### src/rtl/mv_avalon_loader_p_pkg.sv
// Shared types and geometry helpers for the matrix-vector Avalon loader.
// Derives elements per word, words per row and total words from the parameters.
package mv_loader_pkg;

    typedef enum logic [1:0] {
        IDLE = 2'd0,
        RUN  = 2'd1,
        DONE = 2'd2
    } state_t;

    function automatic int calc_epw(input int bus_w, input int elem_w);
        return bus_w / elem_w;
    endfunction

    function automatic int calc_wpr(input int cols, input int epw);
        return (cols + epw - 1) / epw;
    endfunction

    // The extra row of words holds the B vector.
    function automatic int calc_total(input int rows, input int wpr);
        return (rows + 1) * wpr;
    endfunction

endpackage

### src/rtl/mv_avalon_loader_p_if.sv
// Avalon-MM read-only bus between the loader (master) and memory (slave).
interface mv_avalon_loader_p_if #(
    parameter int BUS_W = 64
);
    logic [31:0]      address;
    logic             read;
    logic [BUS_W-1:0] readdata;
    logic             readdatavalid;
    logic             waitrequest;

    modport master (
        output address, read,
        input  readdata, readdatavalid, waitrequest
    );

    modport slave (
        input  address, read,
        output readdata, readdatavalid, waitrequest
    );
endinterface

### src/rtl/mvl_resp_fifo.sv
// Synchronous show-ahead FIFO holding read responses until they are unpacked.
module mvl_resp_fifo #(
    parameter  int DEPTH = 4,
    parameter  int WIDTH = 64,
    localparam int PTR_W = (DEPTH > 1) ? $clog2(DEPTH) : 1,
    localparam int CNT_W = $clog2(DEPTH + 1)
) (
    input  logic             clk,
    input  logic             rst_n,
    input  logic             push,
    input  logic [WIDTH-1:0] wdata,
    input  logic             pop,
    output logic [WIDTH-1:0] rdata,
    output logic [CNT_W-1:0] count,
    output logic             empty,
    output logic             full
);
    logic [WIDTH-1:0] mem [DEPTH];
    logic [PTR_W-1:0] wr_ptr;
    logic [PTR_W-1:0] rd_ptr;
    logic             do_push;
    logic             do_pop;

    function automatic logic [PTR_W-1:0] inc_ptr(input logic [PTR_W-1:0] p);
        return (p == PTR_W'(DEPTH - 1)) ? '0 : p + 1'b1;
    endfunction

    assign do_push = push && !full;
    assign do_pop  = pop && !empty;

    always_ff @(posedge clk or negedge rst_n) begin
        if (!rst_n) begin
            wr_ptr <= '0;
            rd_ptr <= '0;
            count  <= '0;
            // NOTE: the buffer is small and must read back as zero after reset, so it is cleared like any other register.
            for (int i = 0; i < DEPTH; i++) mem[i] <= '0;
        end else begin
            if (do_push) begin
                mem[wr_ptr] <= wdata;
                wr_ptr      <= inc_ptr(wr_ptr);
            end
            if (do_pop) rd_ptr <= inc_ptr(rd_ptr);
            case ({do_push, do_pop})
                2'b10:   count <= count + 1'b1;
                2'b01:   count <= count - 1'b1;
                default: ;
            endcase
        end
    end

    assign rdata = mem[rd_ptr];
    assign empty = (count == '0);
    assign full  = (count == CNT_W'(DEPTH));

endmodule

### src/rtl/mv_avalon_loader_p.sv
// Pipelined Avalon-MM loader: fetches matrix A and vector B, unpacks one element per cycle into FIFOs.
// Optional perf_stall/perf_wait counters are built when MVL_PERF_CNT_EN is defined.
module mv_avalon_loader_p
    import mv_loader_pkg::*;
#(
    parameter int ROWS     = 8,
    parameter int COLS     = 8,
    parameter int ELEM_W   = 8,
    parameter int BUS_W    = 64,
    parameter int MAX_PEND = 4
) (
    input  logic                         clk,
    input  logic                         rst_n,
    input  logic                         start,
    input  logic [31:0]                  cfg_base,
    mv_avalon_loader_p_if.master         avm,
    output logic [ROWS-1:0]              a_wren,
    output logic [ROWS-1:0][ELEM_W-1:0]  a_data,
    output logic                         b_wren,
    output logic [ELEM_W-1:0]            b_data,
    input  logic [ROWS-1:0]              a_full,
    input  logic                         b_full,
    output logic                         busy,
    output logic                         done,
    output logic                         err_rdv,
`ifdef MVL_PERF_CNT_EN
    output logic [31:0]                  perf_stall,
    output logic [31:0]                  perf_wait,
`endif
    output logic [1:0]                   dbg_state
);
    localparam int EPW      = calc_epw(BUS_W, ELEM_W);
    localparam int WPR      = calc_wpr(COLS, EPW);
    localparam int TOTAL    = calc_total(ROWS, WPR);
    localparam int LAST_CNT = COLS - (WPR - 1) * EPW;
    localparam int ISS_W    = $clog2(TOTAL + 1);
    localparam int PEND_W   = $clog2(MAX_PEND + 1);
    localparam int ROW_W    = $clog2(ROWS + 1);
    localparam int CW_W     = (WPR > 1) ? $clog2(WPR) : 1;
    localparam int EI_W     = (EPW > 1) ? $clog2(EPW) : 1;
    localparam logic [EI_W-1:0] FULL_LAST = EI_W'(EPW - 1);
    localparam logic [EI_W-1:0] ROW_LAST  = EI_W'(LAST_CNT - 1);

    if (BUS_W % ELEM_W != 0) begin : g_bad_elem_w
        $error("mv_avalon_loader_p: BUS_W must be a multiple of ELEM_W");
    end
    if (MAX_PEND < 1) begin : g_bad_pend
        $error("mv_avalon_loader_p: MAX_PEND must be at least 1");
    end

    state_t             state_q, state_d;
    logic [31:0]        addr_q;
    logic [ISS_W-1:0]   issued_q;
    logic [PEND_W-1:0]  in_flight_q;
    logic [ROW_W-1:0]   row_q;
    logic [CW_W-1:0]    cw_q;
    logic [EI_W-1:0]    ei_q;
    logic [EI_W-1:0]    last_idx;
    logic [BUS_W-1:0]   fifo_rdata;
    logic [PEND_W-1:0]  fifo_count;
    logic [PEND_W:0]    pend_sum;
    logic [ELEM_W-1:0]  elem;
    logic               fifo_empty, fifo_full;
    logic               start_ok, accept, rdv_ok;
    logic               tgt_full, wr_fire, pop, final_pop;

    assign start_ok  = start && (state_q != RUN);
    assign accept    = avm.read && !avm.waitrequest;
    assign rdv_ok    = avm.readdatavalid && (in_flight_q != '0);
    assign pend_sum  = {1'b0, in_flight_q} + {1'b0, fifo_count};
    assign avm.address = addr_q;

    mvl_resp_fifo #(
        .DEPTH (MAX_PEND),
        .WIDTH (BUS_W)
    ) u_resp_fifo (
        .clk   (clk),
        .rst_n (rst_n),
        .push  (rdv_ok),
        .wdata (avm.readdata),
        .pop   (pop),
        .rdata (fifo_rdata),
        .count (fifo_count),
        .empty (fifo_empty),
        .full  (fifo_full)
    );

    // Target selection: rows 0..ROWS-1 feed A FIFOs, row index ROWS is the B vector.
    always_comb begin
        // NOTE: every combinational output gets a default first so no path leaves it unassigned (no latch).
        tgt_full = b_full;
        for (int r = 0; r < ROWS; r++) begin
            if (row_q == ROW_W'(r)) tgt_full = a_full[r];
        end
        last_idx = (cw_q == CW_W'(WPR - 1)) ? ROW_LAST : FULL_LAST;
    end

    assign wr_fire   = (state_q == RUN) && !fifo_empty && !tgt_full;
    assign pop       = wr_fire && (ei_q == last_idx);
    assign final_pop = pop && (row_q == ROW_W'(ROWS)) && (cw_q == CW_W'(WPR - 1));
    assign elem      = fifo_rdata[ei_q * ELEM_W +: ELEM_W];

    always_ff @(posedge clk or negedge rst_n) begin
        if (!rst_n) begin
            // NOTE: sequential state always uses non-blocking assignments so every register sees pre-edge values.
            state_q <= IDLE;
        end else begin
            state_q <= state_d;
        end
    end

    always_comb begin
        state_d = state_q;
        case (state_q)
            IDLE:    if (start) state_d = RUN;
            RUN:     if (final_pop) state_d = DONE;
            DONE:    if (start) state_d = RUN;
            default: state_d = IDLE;
        endcase
    end

    // Outstanding plus buffered reads never exceed MAX_PEND, so every response has a slot.
    always_comb begin
        busy      = (state_q == RUN);
        done      = (state_q == DONE);
        dbg_state = state_q;
        avm.read  = (state_q == RUN) && (issued_q < ISS_W'(TOTAL))
                    && (pend_sum < (PEND_W + 1)'(MAX_PEND));
    end

    always_ff @(posedge clk or negedge rst_n) begin
        if (!rst_n) begin
            addr_q      <= '0;
            issued_q    <= '0;
            in_flight_q <= '0;
            row_q       <= '0;
            cw_q        <= '0;
            ei_q        <= '0;
            err_rdv     <= 1'b0;
        end else begin
            if (avm.readdatavalid && (in_flight_q == '0)) err_rdv <= 1'b1;
            case ({accept, rdv_ok})
                2'b10:   in_flight_q <= in_flight_q + 1'b1;
                2'b01:   in_flight_q <= in_flight_q - 1'b1;
                default: ;
            endcase
            if (start_ok) begin
                addr_q   <= cfg_base;
                issued_q <= '0;
                row_q    <= '0;
                cw_q     <= '0;
                ei_q     <= '0;
            end else begin
                if (accept) begin
                    addr_q   <= addr_q + 32'd1;
                    issued_q <= issued_q + 1'b1;
                end
                if (pop) begin
                    ei_q <= '0;
                    if (cw_q == CW_W'(WPR - 1)) begin
                        cw_q  <= '0;
                        row_q <= row_q + 1'b1;
                    end else begin
                        cw_q <= cw_q + 1'b1;
                    end
                end else if (wr_fire) begin
                    ei_q <= ei_q + 1'b1;
                end
            end
        end
    end

    always_ff @(posedge clk or negedge rst_n) begin
        if (!rst_n) begin
            a_wren <= '0;
            a_data <= '0;
            b_wren <= 1'b0;
            b_data <= '0;
        end else begin
            a_wren <= '0;
            b_wren <= 1'b0;
            if (wr_fire) begin
                if (row_q == ROW_W'(ROWS)) begin
                    b_wren <= 1'b1;
                    b_data <= elem;
                end else begin
                    a_wren <= ROWS'(1) << row_q;
                    a_data <= {ROWS{elem}};
                end
            end
        end
    end

`ifdef MVL_PERF_CNT_EN
    always_ff @(posedge clk or negedge rst_n) begin
        if (!rst_n) begin
            perf_stall <= '0;
            perf_wait  <= '0;
        end else if (start_ok) begin
            perf_stall <= '0;
            perf_wait  <= '0;
        end else begin
            if ((state_q == RUN) && !fifo_empty && tgt_full && (perf_stall != '1))
                perf_stall <= perf_stall + 32'd1;
            if (avm.read && avm.waitrequest && (perf_wait != '1))
                perf_wait <= perf_wait + 32'd1;
        end
    end
`endif

endmodule

### src/flat_wrapper.sv
// flat-port wrapper written by rule: the top's interface ports become plain ports
module mv_avalon_loader_p_flat import mv_loader_pkg::*;
#(
    parameter int ROWS     = 8,
    parameter int COLS     = 8,
    parameter int ELEM_W   = 8,
    parameter int BUS_W    = 64,
    parameter int MAX_PEND = 4
)
  (clk, rst_n, start, cfg_base, a_wren, a_data, b_wren, b_data, a_full, b_full, busy, done, err_rdv, dbg_state, avm_address, avm_read, avm_readdata, avm_readdatavalid, avm_waitrequest);
  mv_avalon_loader_p_if #(.BUS_W(BUS_W)) avm_i ();
  input  logic clk;
  input  logic rst_n;
  input  logic start;
  input  logic [31:0] cfg_base;
  output logic [ROWS-1:0] a_wren;
  output logic [ROWS-1:0][ELEM_W-1:0] a_data;
  output logic b_wren;
  output logic [ELEM_W-1:0] b_data;
  input  logic [ROWS-1:0] a_full;
  input  logic b_full;
  output logic busy;
  output logic done;
  output logic err_rdv;
  output logic [1:0] dbg_state;
  output wire logic [$bits(avm_i.address)-1:0] avm_address;
  output wire logic [$bits(avm_i.read)-1:0] avm_read;
  input wire logic [$bits(avm_i.readdata)-1:0] avm_readdata;
  input wire logic [$bits(avm_i.readdatavalid)-1:0] avm_readdatavalid;
  input wire logic [$bits(avm_i.waitrequest)-1:0] avm_waitrequest;
  assign avm_address = avm_i.address;
  assign avm_read = avm_i.read;
  assign avm_i.readdata = avm_readdata;
  assign avm_i.readdatavalid = avm_readdatavalid;
  assign avm_i.waitrequest = avm_waitrequest;
  mv_avalon_loader_p #(.ROWS(ROWS), .COLS(COLS), .ELEM_W(ELEM_W), .BUS_W(BUS_W), .MAX_PEND(MAX_PEND)) u_core (.clk(clk), .rst_n(rst_n), .start(start), .cfg_base(cfg_base), .avm(avm_i), .a_wren(a_wren), .a_data(a_data), .b_wren(b_wren), .b_data(b_data), .a_full(a_full), .b_full(b_full), .busy(busy), .done(done), .err_rdv(err_rdv), .dbg_state(dbg_state));
endmodule
### config.mk
export PLATFORM = ihp-sg13g2
export DESIGN_NAME = mv_avalon_loader_p_flat
export DESIGN_NICKNAME = d
export VERILOG_FILES = /design/src/rtl/mv_avalon_loader_p_pkg.sv /design/src/rtl/mv_avalon_loader_p_if.sv /design/src/rtl/mvl_resp_fifo.sv /design/src/rtl/mv_avalon_loader_p.sv /design/src/flat_wrapper.sv
export SDC_FILE = /design/constraint.sdc
export NUM_CORES = 1
export LEC_CHECK = 0
export BUFFER_PORTS_ARGS = -buffer_cell sg13g2_buf_1
export CELL_PAD_IN_SITES_DETAIL_PLACEMENT = 1
export CELL_PAD_IN_SITES_GLOBAL_PLACEMENT = 1
export CORE_MARGIN = 20
export CORE_UTILIZATION = 45
export CTS_CLUSTER_SIZE = 5
export DETAILED_ROUTE_END_ITERATION = 6
export PLACE_DENSITY = 0.9
export SYNTH_ARGS = -nofsm -noshare
export SYNTH_HDL_FRONTEND = slang
export SYNTH_HIERARCHICAL = 1
export SYNTH_SLANG_ARGS = --single-unit
### constraint.sdc
create_clock -name clk -period 1.52 [get_ports clk]
set_clock_uncertainty 0.05 [all_clocks]
set_input_delay 0.076 -clock clk [delete_from_list [all_inputs] [get_ports clk]]
set_output_delay 0.076 -clock clk [all_outputs]
set_load 0.03 [all_outputs]
### ihp-sg13g2_excerpts/config.mk
# From ihp-sg13g2/config.mk (excerpt)
# The design's config.mk overrides what is set with ?=.
export DONT_USE_CELLS += \
sg13g2_lgcp_1 \
sg13g2_sighold \
sg13g2_slgcp_1 \
sg13g2_dfrbp_2
export MIN_ROUTING_LAYER    ?= Metal2
export MAX_ROUTING_LAYER    ?= Metal5
### ihp-sg13g2_excerpts/tech.lef
# From ihp-sg13g2/lef/sg13g2_tech.lef (excerpt)
LAYER Metal2
  TYPE ROUTING ;
  DIRECTION VERTICAL ;
  PITCH 0.48 ;
  WIDTH 0.20 ;
END Metal2
LAYER Metal3
  TYPE ROUTING ;
  DIRECTION HORIZONTAL ;
  PITCH 0.42 ;
  WIDTH 0.20 ;
END Metal3
LAYER Metal4
  TYPE ROUTING ;
  DIRECTION VERTICAL ;
  PITCH 0.48 ;
  WIDTH 0.20 ;
END Metal4
LAYER Metal5
  TYPE ROUTING ;
  DIRECTION HORIZONTAL ;
  PITCH 0.42 ;
  WIDTH 0.20 ;
END Metal5
# From ihp-sg13g2/lef/sg13g2_stdcell.lef (excerpt)
SITE CoreSite
  CLASS CORE ;
  SIZE 0.48 BY 3.78 ;
END CoreSite
### ihp-sg13g2_excerpts/setRC.tcl
# From ihp-sg13g2/setRC.tcl (excerpt)
# Resistance in kohm and capacitance in pF, per um of wire. Final timing uses extracted values instead.
set_layer_rc -layer Metal2 -resistance 2.53519E-03 -capacitance 1.69121E-04
set_layer_rc -layer Metal3 -resistance 1.54329E-03 -capacitance 1.82832E-04
set_layer_rc -layer Metal4 -resistance 6.31424E-04 -capacitance 1.66454E-04
set_layer_rc -layer Metal5 -resistance 6.84051E-04 -capacitance 8.57431E-05
set_wire_rc -signal -resistance 2.07259E-03 -capacitance 1.73072E-04
set_wire_rc -clock -resistance 2.48603E-03 -capacitance 1.44812E-04
### ihp-sg13g2_excerpts/cells.lib
/* An excerpt, not the whole library; the values are those that the flow read. It holds, for a
   selection of cell families, the type with the most instances after synthesis (run 1). Some cells
   of the worst setup path after layout (run 1) are included. Some of that path's arcs have their
   delay table, with only the index points near the path's slews and loads. Other cells, attributes
   and tables are omitted. */
/* ihp-sg13g2/lib/sg13g2_stdcell_typ_1p20V_25C.lib */
library (sg13g2_stdcell_typ_1p20V_25C) {
  delay_model : table_lookup;
  capacitive_load_unit (1,pf);
  leakage_power_unit : "1pW";
  time_unit : "1ns";
  voltage_unit : "1V";
  nom_temperature : 25;
  nom_voltage : 1.2;
  operating_conditions (sg13g2_stdcell_typ_1p20V_25C) {
    process : 1;
    temperature : 25;
    voltage : 1.2;
  }
  lu_table_template (TIMING_DELAY_7x7ds1) {
    variable_1 : input_net_transition;
    variable_2 : total_output_net_capacitance;
  }
  cell (sg13g2_buf_1) {
    area : 7.2576;
    cell_leakage_power : 110.317;
    pin (X) {
      direction : "output";
      function : "A";
      max_capacitance : 0.3;
      timing () {
        related_pin : "A";
        timing_sense : positive_unate;
        timing_type : combinational;
        cell_fall (TIMING_DELAY_7x7ds1) {
          index_1 ("0.174, 0.3294");
          index_2 ("0.001, 0.0234");
          values ( \
            "0.105421, 0.163464", \
            "0.132725, 0.194589" \
          );
        }
      }
    }
    pin (A) {
      direction : "input";
      capacitance : 0.00226339;
    }
  }
  cell (sg13g2_dfrbpq_1) {
    area : 48.9888;
    cell_leakage_power : 510.516;
    pin (Q) {
      direction : "output";
      function : "IQ";
      max_capacitance : 0.3;
    }
    pin (CLK) {
      direction : "input";
      capacitance : 0.00276968;
    }
    pin (D) {
      direction : "input";
      capacitance : 0.00141962;
    }
    pin (RESET_B) {
      direction : "input";
      capacitance : 0.00508666;
    }
    ff (IQ,IQN) {
      clear : "RESET_B'";
      clocked_on : "CLK";
      next_state : "D";
    }
  }
  cell (sg13g2_mux2_1) {
    area : 18.144;
    cell_leakage_power : 246.339;
    pin (X) {
      direction : "output";
      function : "(!S*A0)+(S*A1)";
      max_capacitance : 0.3;
    }
    pin (A0) {
      direction : "input";
      capacitance : 0.00278055;
    }
    pin (A1) {
      direction : "input";
      capacitance : 0.00288461;
    }
    pin (S) {
      direction : "input";
      capacitance : 0.00505031;
    }
  }
  cell (sg13g2_nand2_1) {
    area : 7.2576;
    cell_leakage_power : 81.2456;
    pin (Y) {
      direction : "output";
      function : "!(A*B)";
      max_capacitance : 0.3;
    }
    pin (A) {
      direction : "input";
      capacitance : 0.00288593;
    }
    pin (B) {
      direction : "input";
      capacitance : 0.00297812;
    }
  }
  cell (sg13g2_nand4_1) {
    area : 10.8864;
    pin (Y) {
      direction : "output";
      function : "!(A*B*C*D)";
      max_capacitance : 0.3;
      timing () {
        related_pin : "B";
        timing_sense : negative_unate;
        timing_type : combinational;
        cell_fall (TIMING_DELAY_7x7ds1) {
          index_1 ("0.0966, 0.174");
          index_2 ("0.001, 0.0234");
          values ( \
            "0.0971045, 0.281225", \
            "0.115536, 0.311595" \
          );
        }
      }
    }
    pin (A) {
      direction : "input";
      capacitance : 0.00287103;
    }
    pin (B) {
      direction : "input";
      capacitance : 0.00301034;
    }
    pin (C) {
      direction : "input";
      capacitance : 0.00302907;
    }
    pin (D) {
      direction : "input";
      capacitance : 0.00299934;
    }
  }
  cell (sg13g2_nor3_1) {
    area : 9.072;
    pin (Y) {
      direction : "output";
      function : "!(A+B+C)";
      max_capacitance : 0.3;
      timing () {
        related_pin : "B";
        timing_sense : negative_unate;
        timing_type : combinational;
        cell_rise (TIMING_DELAY_7x7ds1) {
          index_1 ("0.0186, 0.0966");
          index_2 ("0.001, 0.0234, 0.039");
          values ( \
            "0.0713288, 0.270165, 0.406929", \
            "0.0964829, 0.298894, 0.436026" \
          );
        }
      }
    }
    pin (A) {
      direction : "input";
      capacitance : 0.00301098;
    }
    pin (B) {
      direction : "input";
      capacitance : 0.00302226;
    }
    pin (C) {
      direction : "input";
      capacitance : 0.00289876;
    }
  }
  cell (sg13g2_o21ai_1) {
    area : 9.072;
    cell_leakage_power : 126.64;
    pin (Y) {
      direction : "output";
      function : "!((A1+A2)*B1)";
      max_capacitance : 0.3;
      timing () {
        related_pin : "A2";
        timing_sense : negative_unate;
        timing_type : combinational;
        cell_rise (TIMING_DELAY_7x7ds1) {
          index_1 ("0.0966, 0.174");
          index_2 ("0.001, 0.0234");
          values ( \
            "0.0878974, 0.251992", \
            "0.108542, 0.286795" \
          );
        }
      }
    }
    pin (A1) {
      direction : "input";
      capacitance : 0.00337155;
    }
    pin (A2) {
      direction : "input";
      capacitance : 0.0033406;
    }
    pin (B1) {
      direction : "input";
      capacitance : 0.00320963;
    }
  }
}
; ---- Cells and area after synthesis (run 1), for the excerpt's cell types
[synth_cells_by_type]
columns = cell_type, n, area_um2
row1 = dfrbpq_1, 337, 16509.2
row2 = mux2_1, 279, 5062.2
row3 = buf_1, 76, 551.6
row4 = nand2_1, 40, 290.3
row5 = o21ai_1, 39, 353.8
row6 = nor3_1, 28, 254.0
row7 = nand4_1, 11, 119.8
row8 = types not in the excerpt (35), 355, 6845.5
row9 = all cells, 1165, 29986.3

; ---- Worst setup path after layout (run 1), arc by arc
; Extracted parasitics: loads include the wires, and delays are computed at the effective capacitance, not at the whole load.
[layout_path_start]
path_kind = register -> register
launch_clk_at_ns = 0.4032
[layout_arcs]
columns = cell_type, arc, edges, wire_delay_in_ns, in_slew_ns, load_pF, cell_delay_ns, t_out_ns
row1 = dfrbpq_1, CLK->Q, rise->rise, 0.0000, 0.0242, 0.0312, 0.2458, 0.6490
row2 = nand4_1, B->Y, rise->fall, 0.0003, 0.1319, 0.0138, 0.2134, 0.8627
row3 = buf_1, A->X, fall->fall, 0.0002, 0.1890, 0.0083, 0.1271, 0.9899
row4 = or2_2, A->X, fall->fall, 0.0002, 0.0396, 0.0384, 0.1922, 1.1823
row5 = buf_4, A->X, fall->fall, 0.0009, 0.0880, 0.0485, 0.1289, 1.3121
row6 = nor3_1, B->Y, fall->rise, 0.0006, 0.0518, 0.0128, 0.1878, 1.5004
row7 = xnor2_1, B->Y, rise->fall, 0.0002, 0.1962, 0.0126, 0.1512, 1.6518
row8 = o21ai_1, A2->Y, fall->rise, 0.0003, 0.1010, 0.0094, 0.1512, 1.8034
[layout_capture]
arrival_time_ns = 1.8036
required_time_ns = 1.7212
path_slack_ns = -0.0824

==> summary.txt, run 1 <==
Run status - complete, but fails checks
Failing checks - fanout limit, setup timing
Max-fanout violation count - 1
Wire length per cell - 50.4 um
CP Cell Sequence - nand4_1, buf_1, or2_2, buf_4, nor3_1, xnor2_1, o21ai_1
Vias per cell - 7.48
YS warnings - 5
Area after DPL - 31800 um^2
Htree depth - 4
CTS clk-pin slew, worst paths - 0.02 ns
Pint - 33.5 mW
Switching power of the nets - 12.2 mW
Leading area contributor after synthesis - dfrbpq_1
Crit path DAT - 1.80 ns
Logic pwr share - 28.1%
FF-to-FF Start - u_core/avm.address[4]
Hold Path Cell Cnt - 6
Leakage power - 1880 nW
Tot GR Track Use - 11.8%
Well-tap cell count - 0
Final setup fails - 18
Hold Path End - u_core/avm.address[17]
RSZ-0062 raised after global routing - yes
Netlist cell types - 42
Register area share after synthesis - 55.1%
Ranking of synthesized cells by area - dfrbpq_1 55%, mux2_1 17%, mux4_1 10%
Critical path peak fanout - 7
Worst Hold Launch - avm_waitrequest
Seq pwr share - 43.2%
CP required - 1.72 ns
DR vias - 12900
Root buffer selected by CTS - buf_8
Most frequent cells in the layout - 382 x buf_1, 329 x dfrbpq_1, 276 x mux2_1
ANT cells - 0
HPWL after DPL - 49.7 mm
Fin worst setup slack - -0.0824 ns
Cell Area, Synth - 30000 um^2
Worst hold margin - 0.0951 ns
DRC - 0
First-pass GRT wire length - 118 mm
Initial antenna violation count - 0
Cells after Synth - 1165
Syn-to-layout area delta - 29.1%
Final slew viol count - 0
Final std cells w/o fill - 1726
Clock buffer count from CTS - 85
Gr ovfl total - 0
Crit Path Class - register to register
Most common cell after layout, fill and taps aside - buf_1
Worst slew margin - 84.1%
Routed wire length - 86.9 mm
Final period util - 105%
GP Congestion - 0.553
Main synth FF type - dfrbpq_1
Worst Hold Class - input port to register
CTS tree - done
Setup TNS - -0.574 ns
Master of the slowest instance on the critical path - dfrbpq_1
# IOs - 229
Worst Reg-to-Reg Cells - 7
Die height - 298 um
CP Launch Type - register
PortBufs - 228
Peak VDD IR - 31.2 mV
Area of the core - 65300 um^2
Wire length on Metal2 - 49.2 mm
Routed Antenna Nets - 0
CTS sink cnt - 337
Sw Ratio - 26.8%
Final Hold Fails - 0
Clk buf depth - 3
Largest net degree at the start of global routing - 17
Clock power frac - 28.7%
Avg Cell Area, Syn - 25.7 um^2
Nets - 1822
Die X - 298 um
Metal4 WL - 4.81 mm
Fmax - 624 MHz
Tmin final - 1.60 ns
Seq cells post-synth - 337
Num rows - 67
Clk Latency, worst-skew pair - 0.42 ns
CP delay by family, top - simple AND/OR/NAND/NOR gates
Syn_nets - 1275
Worst-Margin Slew - 0.400 ns
Share of cells above drive strength 1 - 16.7%
Drt first pass iters - 5
Yosys top cell area share - 55.1%
Total die area - 88900 um^2
R2r endpoint - u_core/avm.address[9]
Maxcap violations - 0
Starting density of the core - 45.9%
Pwr dens - 1180 nW/um^2
DP Cell Count - 1473
Register-to-register setup slack - -0.08 ns
Fillers - 3543
Vias in the first global route - 12800
Crit. End Element - register
DR WL Metal3 - 32.8 mm
Bufs and invs on worst path - 2
Design area - 38700 um^2
DRT iter0 DRCs - 929
Delay of the slowest critical-path stage - 0.25 ns
routing by layer:
layer | track usage (%) | up-vias | part of all wire, %
Metal1 | - | 5669 | -
Metal2 | 32.5 | 6679 | 57
Metal3 | 15.9 | 545 | 38
Metal5 | 0 | - | 0.10
Metal4 | 0.645 | 12 | 5.5
power groups by stage:
| stage | Sequential, mW | Clock [mW] | Combinational [mW] |
|---|---|---|---|
| after global placement | 19.1 | 0 | 11.0 |
| after detailed placement | 19.4 | 0 | 11.4 |
| after CTS | 19.5 | 12.9 | 12.1 |
| final | 19.8 | 13.1 | 12.8 |
| after global routing | 20.0 | 13.5 | 13.4 |
| after floorplan | 19.2 | 0 | 8.63 |
final cells by class:
type | count | area [um^2] | area share [%]
Clock buffer | 101 | 4420 | 11.4
Inverter | 22 | 132 | 0.342
Multi-Input combinational cell | 666 | 11400 | 29.4
Sequential cell | 337 | 16500 | 42.7
Timing Repair Buffer | 600 | 6250 | 16.1
sequential cells by signal, summed over array words and instances, names as in the netlist:
register / flops
u_core/b_data: 8
u_core/dbg_state: 2
u_core/avm.address: 32
u_core/in_flight_q: 3
u_core/a_wren: 8
u_core/err_rdv: 1
u_core/ei_q: 3
u_core/u_resp_fifo/rd_ptr: 2
u_core/u_resp_fifo/mem: 256
u_core/u_resp_fifo/wr_ptr: 2
u_core/u_resp_fifo/count: 3
u_core/a_data: 8
u_core/b_wren: 1
u_core/issued_q: 4
u_core/row_q: 4
per-stage QoR:
stage	utilization, %	power, mW	setup WS (ns)
2_1_floorplan	-	27.8	0.0122
4_1_cts	58.2	44.5	0.00296
6_report	59.3	45.7	-0.0824
3_3_place_gp	48.8	30.1	-0.0333
5_1_grt	59.3	46.9	-0.154
3_5_place_dp	48.8	30.8	-0.125
worst max-delay path by stage:
| stage | startpoint | endpoint | slack, ns | cells after the start |
|---|---|---|---|---|
| finish | u_core/avm.address[4] | u_core/avm.address[9] | -0.08 | 7 |
| global route | u_core/avm.address[8] | u_core/avm.address[29] | -0.15 | 7 |
| CTS | u_core/row_q[1] | u_core/dbg_state[1] | 0.003 | 10 |
| detailed placement | u_core/row_q[0] | u_core/u_resp_fifo/count[2] | -0.12 | 9 |
| global placement | u_core/row_q[0] | u_core/u_resp_fifo/count[1] | -0.03 | 10 |
| floorplan | u_core/row_q[1] | u_core/u_resp_fifo/count[0] | 0.01 | 13 |
kinds of logic (layout without fill, tap and decap cells):
group / after synthesis / count (layout) / synth area share (%)
muxes: 363 / 363 / 27.3
DFF: 337 / 337 / 55.1
and+or+nand+nor: 198 / 198 / 6.07
buffers and inverters: 162 / 723 / 7.71
AOI/OAI and AO/OA: 79 / 79 / 2.58
xor gates and xnor gates: 26 / 26 / 1.26
synth_stat cells, types with 2 or more instances:
library cell / number
inv_1: 21
xor2_1: 6
and2_1: 9
nand2_2: 2
nor3_1: 28
nor4_2: 3
a21o_1: 5
a221oi_1: 4
mux4_1: 80
nand3_1: 21
buf_1: 76
nor2b_1: 6
or2_1: 3
o21ai_1: 39
nor4_1: 9
nor2_1: 36
mux2_2: 4
nand2_1: 40
xnor2_1: 20
nor2b_2: 2
and3_1: 4
dfrbpq_1: 337
buf_4: 10
and4_1: 2
or3_1: 6
a21oi_1: 23
nand3b_1: 2
buf_16: 22
mux2_1: 279
buf_8: 14
buf_2: 18
nand4_1: 11
nand2b_1: 8
a22oi_1: 7
timing repair:
item | 4_1_cts | 5_1_grt
setup buffers | 14 | 42
hold buffers | 98 | 0
endpoints found under the hold margin | 293 | 0
setup endpoints to repair | 92 | 174
cloned | 0 | 0
gates resized for setup | 15 | 71
pin swaps | 8 | 27
worst min-delay path, stage by stage:
cell and delay [ns]:
buf_1 0.08, a21oi_2 0.05, nand4_1 0.09, nor2_1 0.06, xnor2_1 0.09, o21ai_1 0.05
Power figures use the tool's default switching activity.
==> run 2, diff against run 1 <==
CORE_UTILIZATION = 44   (was 45)
PLACE_DENSITY = 0.89   (was 0.9)
SYNTH_HIERARCHICAL = not set   (was 1)
==> summary.txt, run 2 <==
Tmin final - 1.65 ns (was 1.60 ns)
Syn-to-layout area delta - 33.3% (was 29.1%)
Final setup fails - 38 (was 18)
Final Hold Fails - 0 (unchanged)
Bufs and invs on worst path - 0 (was 2)
Ranking of synthesized cells by area - dfrbpq_1 58%, mux2_1 18%, mux4_1 11% (was dfrbpq_1 55%, mux2_1 17%, mux4_1 10%)
Largest net degree at the start of global routing - 17 (unchanged)
Nets - 1771 (was 1822)
# IOs - 229 (unchanged)
Setup slack at placement - -0.112 ns (was -0.125 ns)
DR vias - 12400 (was 12900)
Gr ovfl total - 0 (unchanged)
Register area share after synthesis - 57.6% (was 55.1%)
CTS sink cnt - 337 (unchanged)
Crit Path Class - register to register (unchanged)
Cell Area, Synth - 28700 um^2 (was 30000 um^2)
CTS tree - done (unchanged)
Post-synth top cells - 337 x dfrbpq_1, 283 x mux2_1, 86 x buf_1, 80 x mux4_1, 49 x nand2_1 (was 337 x dfrbpq_1, 279 x mux2_1, 80 x mux4_1, 76 x buf_1, 40 x nand2_1)
Wire length per cell - 49.6 um (was 50.4 um)
Worst slew margin - 85.4% (was 84.1%)
GP Congestion - 0.574 (was 0.553)
Worst-Margin Slew - 0.365 ns (was 0.400 ns)
Well-tap cell count - 0 (unchanged)
CP delay by family, top - simple AND/OR/NAND/NOR gates (unchanged)
Num rows - 66 (was 67)
Seq cells post-synth - 337 (unchanged)
Most common cell after layout, fill and taps aside - buf_1 (unchanged)
Routed Antenna Nets - 0 (unchanged)
Total die area - 87200 um^2 (was 88900 um^2)
Root buffer selected by CTS - buf_8 (unchanged)
Max reg flops - 256 (unchanged)
Maxcap violations - 0 (unchanged)
Crit path DAT - 1.85 ns (was 1.80 ns)
Peak VDD IR - 17.6 mV (was 31.2 mV)
RSZ-0062 raised after global routing - yes (unchanged)
Crit. End Element - register (unchanged)
Register-to-register setup slack - -0.13 ns (was -0.08 ns)
HPWL after DPL - 49.8 mm (was 49.7 mm)
Fmax - 608 MHz (was 624 MHz)
Fillers - 3433 (was 3543)
Clk buf depth - 3 (unchanged)
Max-fanout violation count - 1 (unchanged)
CP Cell Sequence - a21o_1, a22oi_1, and4_2, nand2_1, nor2_2, nand3_1, xor2_1, o21ai_1 (was nand4_1, buf_1, or2_2, buf_4, nor3_1, xnor2_1, o21ai_1)
Register bank with the most flops - u_core.u_resp_fifo.mem (was u_core/u_resp_fifo/mem)
CTS clk-pin slew, worst paths - 0.02 ns (about the same)
Netlist cell types - 33 (was 42)
Leakage power - 1810 nW (was 1880 nW)
Die X - 295 um (was 298 um)
Final period util - 108% (was 105%)
Yosys top cell area share - 57.6% (was 55.1%)
CP required - 1.72 ns (about the same)
First-pass GRT wire length - 117 mm (was 118 mm)
Setup TNS - -1.20 ns (was -0.574 ns)
Share of cells above drive strength 1 - 16.2% (was 16.7%)
Top-count cell post-synth - dfrbpq_1 (unchanged)
Routed wire length - 83.0 mm (was 86.9 mm)
Starting density of the core - 45.1% (was 45.9%)
Fin worst setup slack - -0.125 ns (was -0.0824 ns)
Drt first pass iters - 5 (unchanged)
CP Launch Type - register (unchanged)
Delay of the slowest critical-path stage - 0.28 ns (was 0.25 ns)
Htree depth - 4 (unchanged)
Pwr dens - 1190 nW/um^2 (was 1180 nW/um^2)
YS warnings - 1 (was 5)
Vias in the first global route - 12600 (was 12800)
Leading area contributor after synthesis - dfrbpq_1 (unchanged)
Area of the core - 63600 um^2 (was 65300 um^2)
Most frequent cells in the layout - 367 x buf_1, 324 x dfrbpq_1, 281 x mux2_1 (was 382 x buf_1, 329 x dfrbpq_1, 276 x mux2_1)
Final slew viol count - 0 (unchanged)
DRT iter0 DRCs - 922 (was 929)
Master of the slowest instance on the critical path - and4_2 (was dfrbpq_1)
Run status - complete, but fails checks (unchanged)
Avg Cell Area, Syn - 25.5 um^2 (was 25.7 um^2)
ANT cells - 0 (unchanged)
Initial antenna violation count - 0 (unchanged)
Cells after Synth - 1126 (was 1165)
DRC - 0 (unchanged)
Vias per cell - 7.38 (was 7.48)
Critical path peak fanout - 5 (was 7)
Main synth FF type - dfrbpq_1 (unchanged)
Syn_nets - 1236 (was 1275)
Worst Hold Class - input port to register (unchanged)
Failing checks - fanout limit, setup timing (unchanged)
Clock buffer count from CTS - 85 (unchanged)
PortBufs - 228 (unchanged)
Die height - 295 um (was 298 um)
Clk Latency, worst-skew pair - 0.42 ns (about the same)
Tot GR Track Use - 12.0% (was 11.8%)
-- run 2: metrics by stage --
stage	hold slack, ns	area [um^2]	std cells	power [mW]	util, %
global placement	0.188	31600	1437	30.3	49.7
global route	0.106	38200	1675	46.7	60.1
CTS	0.00805	37800	1646	44.6	59.4
floorplan	0.122	28700	1126	27.1	-
finish	0.0966	38200	1675	45.5	60.1
detailed placement	0.193	31600	1437	30.9	49.7
-- run 2: final timing paths --
path | startpoint | end | depth (start not counted)
setup / recovery | u_core.u_resp_fifo.count[0] | u_core.avm.address[19] | 8
max in group asynchronous | rst_n | u_core.u_resp_fifo.mem[6] | 3
hold / removal | a_full[7] | u_core.a_wren[7] | 6
hold reg to reg | u_core.in_flight_q[1] | u_core.in_flight_q[1] | 1
min in group asynchronous | rst_n | u_core.u_resp_fifo.mem[207] | 2
setup reg to reg | u_core.u_resp_fifo.count[0] | u_core.avm.address[19] | 8
-- run 2: layout make-up --
cell class	count	area (um^2)	area share, %
inverter	15	85.3	0.223
clock buffer	101	4420	11.6
timing repair buffer	581	6150	16.1
multi-input combinational	641	11000	28.9
sequential	337	16500	43.3
-- run 2: logic make-up after synthesis --
logic type / share of synthesized area [%]
AOI/OAI and AO/OA: 2.01
xor gates and xnor gates: 2.13
buffers and inverters: 4.34
DFF: 57.6
muxes: 28.5
and+or+nand+nor: 5.38
-- run 2: worst reg2reg max path, delay by kind of cell, from the launching register on --
family | cells | stage delay [ns]
AOI/OAI and AO/OA | 3 | 0.44
and+or+nand+nor | 4 | 0.66
xor gates and xnor gates | 1 | 0.16
DFF | 1 | 0.21
-- run 2: power by group --
| group | internal [mW] | switching (mW) |
|---|---|---|
| clock network | 9.26 | 3.74 |
| registers | 17.7 | 2.14 |
| logic | 6.53 | 6.19 |
-- run 2: repair_timing --
item,in CTS,in global routing
endpoints found under the setup margin,160,235
setup buffers,9,29
pin swaps,9,36
hold buffers,99,0
resized for setup,18,51
hold endpoints to repair,293,0
-- run 2: per-layer routing --
| layer | wire length (um) | part of all wire (%) | up-vias | global-route usage, % |
|---|---|---|---|---|
| Metal1 | - | - | 5483 | - |
| Metal5 | 122 | 0.15 | - | 0 |
| Metal3 | 31300 | 38 | 445 | 15.9 |
| Metal4 | 3750 | 4.5 | 13 | 0.668 |
| Metal2 | 47900 | 58 | 6419 | 33.4 |
==> run 3, diff against run 2 <==
CELL_PAD_IN_SITES_DETAIL_PLACEMENT = 0   (was 1)
GPL_TIMING_DRIVEN = 0   (was not set)
==> summary.txt, run 3 (synthesized netlist as in run 2, its figures left out) <==
Crit. End Element - register (unchanged)
Delay of the slowest critical-path stage - 0.20 ns (was 0.28 ns)
Failing checks - fanout limit, setup timing (unchanged)
Max-fanout violation count - 1 (unchanged)
Clk Latency, worst-skew pair - 0.41 ns (was 0.42 ns)
Largest net degree at the start of global routing - 17 (unchanged)
Final slew viol count - 0 (unchanged)
Crit path DAT - 1.91 ns (was 1.85 ns)
Final setup fails - 100 (was 38)
Clock buffer count from CTS - 85 (unchanged)
Metal2 global-route usage - 26.8% (was 33.4%)
Setup TNS - -6.44 ns (was -1.20 ns)
Initial antenna violation count - 0 (unchanged)
Metal3 Resource Use GR - 14.7% (was 15.9%)
Routed Antenna Nets - 0 (unchanged)
DP Cell Count - 1478 (was 1437)
Well-tap cell count - 0 (unchanged)
Gr ovfl total - 0 (unchanged)
Most common cell after layout, fill and taps aside - buf_1 (unchanged)
Tmin final - 1.69 ns (was 1.65 ns)
CP required - 1.75 ns (was 1.72 ns)
Fillers - 2663 (was 3433)
Area of the core - 63600 um^2 (unchanged)
Final Hold Fails - 0 (unchanged)
Fin worst setup slack - -0.167 ns (was -0.125 ns)
CP Launch Type - register (unchanged)
Clk buf depth - 3 (unchanged)
Total die area - 87200 um^2 (unchanged)
CP delay by family, top - simple AND/OR/NAND/NOR gates (unchanged)
Root buffer selected by CTS - buf_8 (unchanged)
Num rows - 66 (unchanged)
Top Usage Layer GRT - Metal2 (unchanged)
Peak VDD IR - 19.2 mV (was 17.6 mV)
Pwr dens - 1150 nW/um^2 (was 1190 nW/um^2)
Critical path peak fanout - 8 (was 5)
Max reg flops - 256 (unchanged)
Seq. cell area - 16500 um^2 (about the same)
Worst hold margin - 0.0996 ns (was 0.0966 ns)
Worst Hold Class - input port to register (unchanged)
Maxcap violations - 0 (unchanged)
Worst-Margin Slew - 0.387 ns (was 0.365 ns)
Critical Path Most Common Cell - buf_8
Nets - 1853 (was 1771)
Drt first pass iters - 5 (unchanged)
Routed wire length - 72.9 mm (was 83.0 mm)
Share of cells above drive strength 1 - 17.1% (was 16.2%)
CTS clk-pin slew, worst paths - 0.02 ns (about the same)
Tot GR Track Use - 10.2% (was 12.0%)
First-pass GRT wire length - 101 mm (was 117 mm)
Htree depth - 4 (unchanged)
Register bank with the most flops - u_core.u_resp_fifo.mem (unchanged)
Die height - 295 um (unchanged)
GP Congestion - 0.571 (was 0.574)
Syn-to-layout area delta - 38.1% (was 33.3%)
CP Cell Sequence - buf_8, buf_16, nand2b_1, nor3_2, or4_1, a221oi_1, buf_2, buf_8, or2_1, buf_8, nor2b_2, buf_16, mux2_1 (was a21o_1, a22oi_1, and4_2, nand2_1, nor2_2, nand3_1, xor2_1, o21ai_1)
# IOs - 229 (unchanged)
Final period util - 111% (was 108%)
CTS sink cnt - 337 (unchanged)
Vias per cell - 6.86 (was 7.38)
Pwr Total - 45.7 mW (was 45.5 mW)
Fmax - 593 MHz (was 608 MHz)
RSZ-0062 raised after global routing - yes (unchanged)
ANT cells - 0 (unchanged)
Wire length per cell - 41.5 um (was 49.6 um)
Die X - 295 um (unchanged)
PortBufs - 228 (unchanged)
Crit Path Class - register to register (unchanged)
CTS tree - done (unchanged)
Most frequent cells in the layout - 445 x buf_1, 317 x dfrbpq_1, 278 x mux2_1 (was 367 x buf_1, 324 x dfrbpq_1, 281 x mux2_1)
GR Util Metal4 - 0.546% (was 0.668%)
Run status - complete, but fails checks (unchanged)
DR vias - 12100 (was 12400)
DRC - 0 (unchanged)
Worst slew margin - 84.6% (was 85.4%)
Final std cells w/o fill - 1757 (was 1675)
Multi-input logic area - 11100 um^2 (was 11000 um^2)
Leakage power - 1950 nW (was 1810 nW)
Starting density of the core - 45.1% (unchanged)
DRT iter0 DRCs - 790 (was 922)
HPWL after DPL - 47.6 mm (was 49.8 mm)
Vias in the first global route - 12200 (was 12600)
Master of the slowest instance on the critical path - dfrbpq_2 (was and4_2)
Bufs and invs on worst path - 6 (was 0)
==> run 3: changes by cell type in the layout (fill, tap and decap cells not counted), moves of 9 or more <==
| cell | previous run | this run |
|---|---|---|
| buf_16 | 99 | 112 |
| nor3_1 | 13 | 4 |
| buf_1 | 367 | 445 |
| nor3_2 | 1 | 10 |
| buf_2 | 55 | 32 |
| buf_8 | 44 | 55 |
==> run 3: final timing paths <==
check | start | endpoint | slack (ns) | depth (start not counted)
max | u_core.row_q[1] | u_core.b_data[6] | -0.17 | 13
min | avm_waitrequest | u_core.avm.address[27] | 0.1 | 7
max reg2reg | u_core.row_q[1] | u_core.b_data[6] | -0.17 | 13
min reg2reg | u_core.in_flight_q[1] | u_core.in_flight_q[1] | 0.26 | 1
max in group asynchronous | rst_n | u_core.u_resp_fifo.mem[163] | 0.05 | 7
min in group asynchronous | rst_n | u_core.u_resp_fifo.count[0] | 0.23 | 3
==> run 3: layout make-up <==
class	count	area share, %
plain buffers	119	3.34
clock buffers	101	11.2
inverters	15	0.225
multi-input cells	641	28.1
flip-flops and latches	337	41.8
repair buffers	544	15.3
==> run 3: stage by stage <==
stage | setup WS, ns | util [%] | cell area (um^2)
after floorplan | -0.0483 | - | 28700
after global placement | -6.44 | 47.7 | 30300
after detailed placement | -0.930 | 49.1 | 31200
after CTS | -0.152 | 60.7 | 38600
after global routing | -0.225 | 62.3 | 39600
final | -0.167 | 62.3 | 39600
==> run 3: where the power goes <==
group,switching (mW),internal (mW)
Combinational,6.03,7.36
Sequential,1.80,17.7
Clock,3.54,9.25
==> run 3: timing repair <==
| item | CTS | global route |
|---|---|---|
| hold endpoints to repair | 293 | 0 |
| gates cloned | 0 | 0 |
| hold buffers | 98 | 0 |
| setup buffers | 38 | 70 |
| gates resized for setup | 208 | 99 |
| setup endpoints to repair | 311 | 260 |
| pin swaps | 20 | 46 |
==> run 3: metal layers <==
metal,wire length (um),part of all wire (%)
Metal5,44,0.060
Metal4,3750,5.1
Metal3,28700,39
Metal2,40300,55
==> run 3: worst min-delay path, cell delays in order <==
cell     delay (ns)
buf_1          0.06
inv_1          0.05
nand2_2        0.09
buf_1          0.09
nor4_1         0.04
a21oi_1        0.05
o21ai_1        0.05
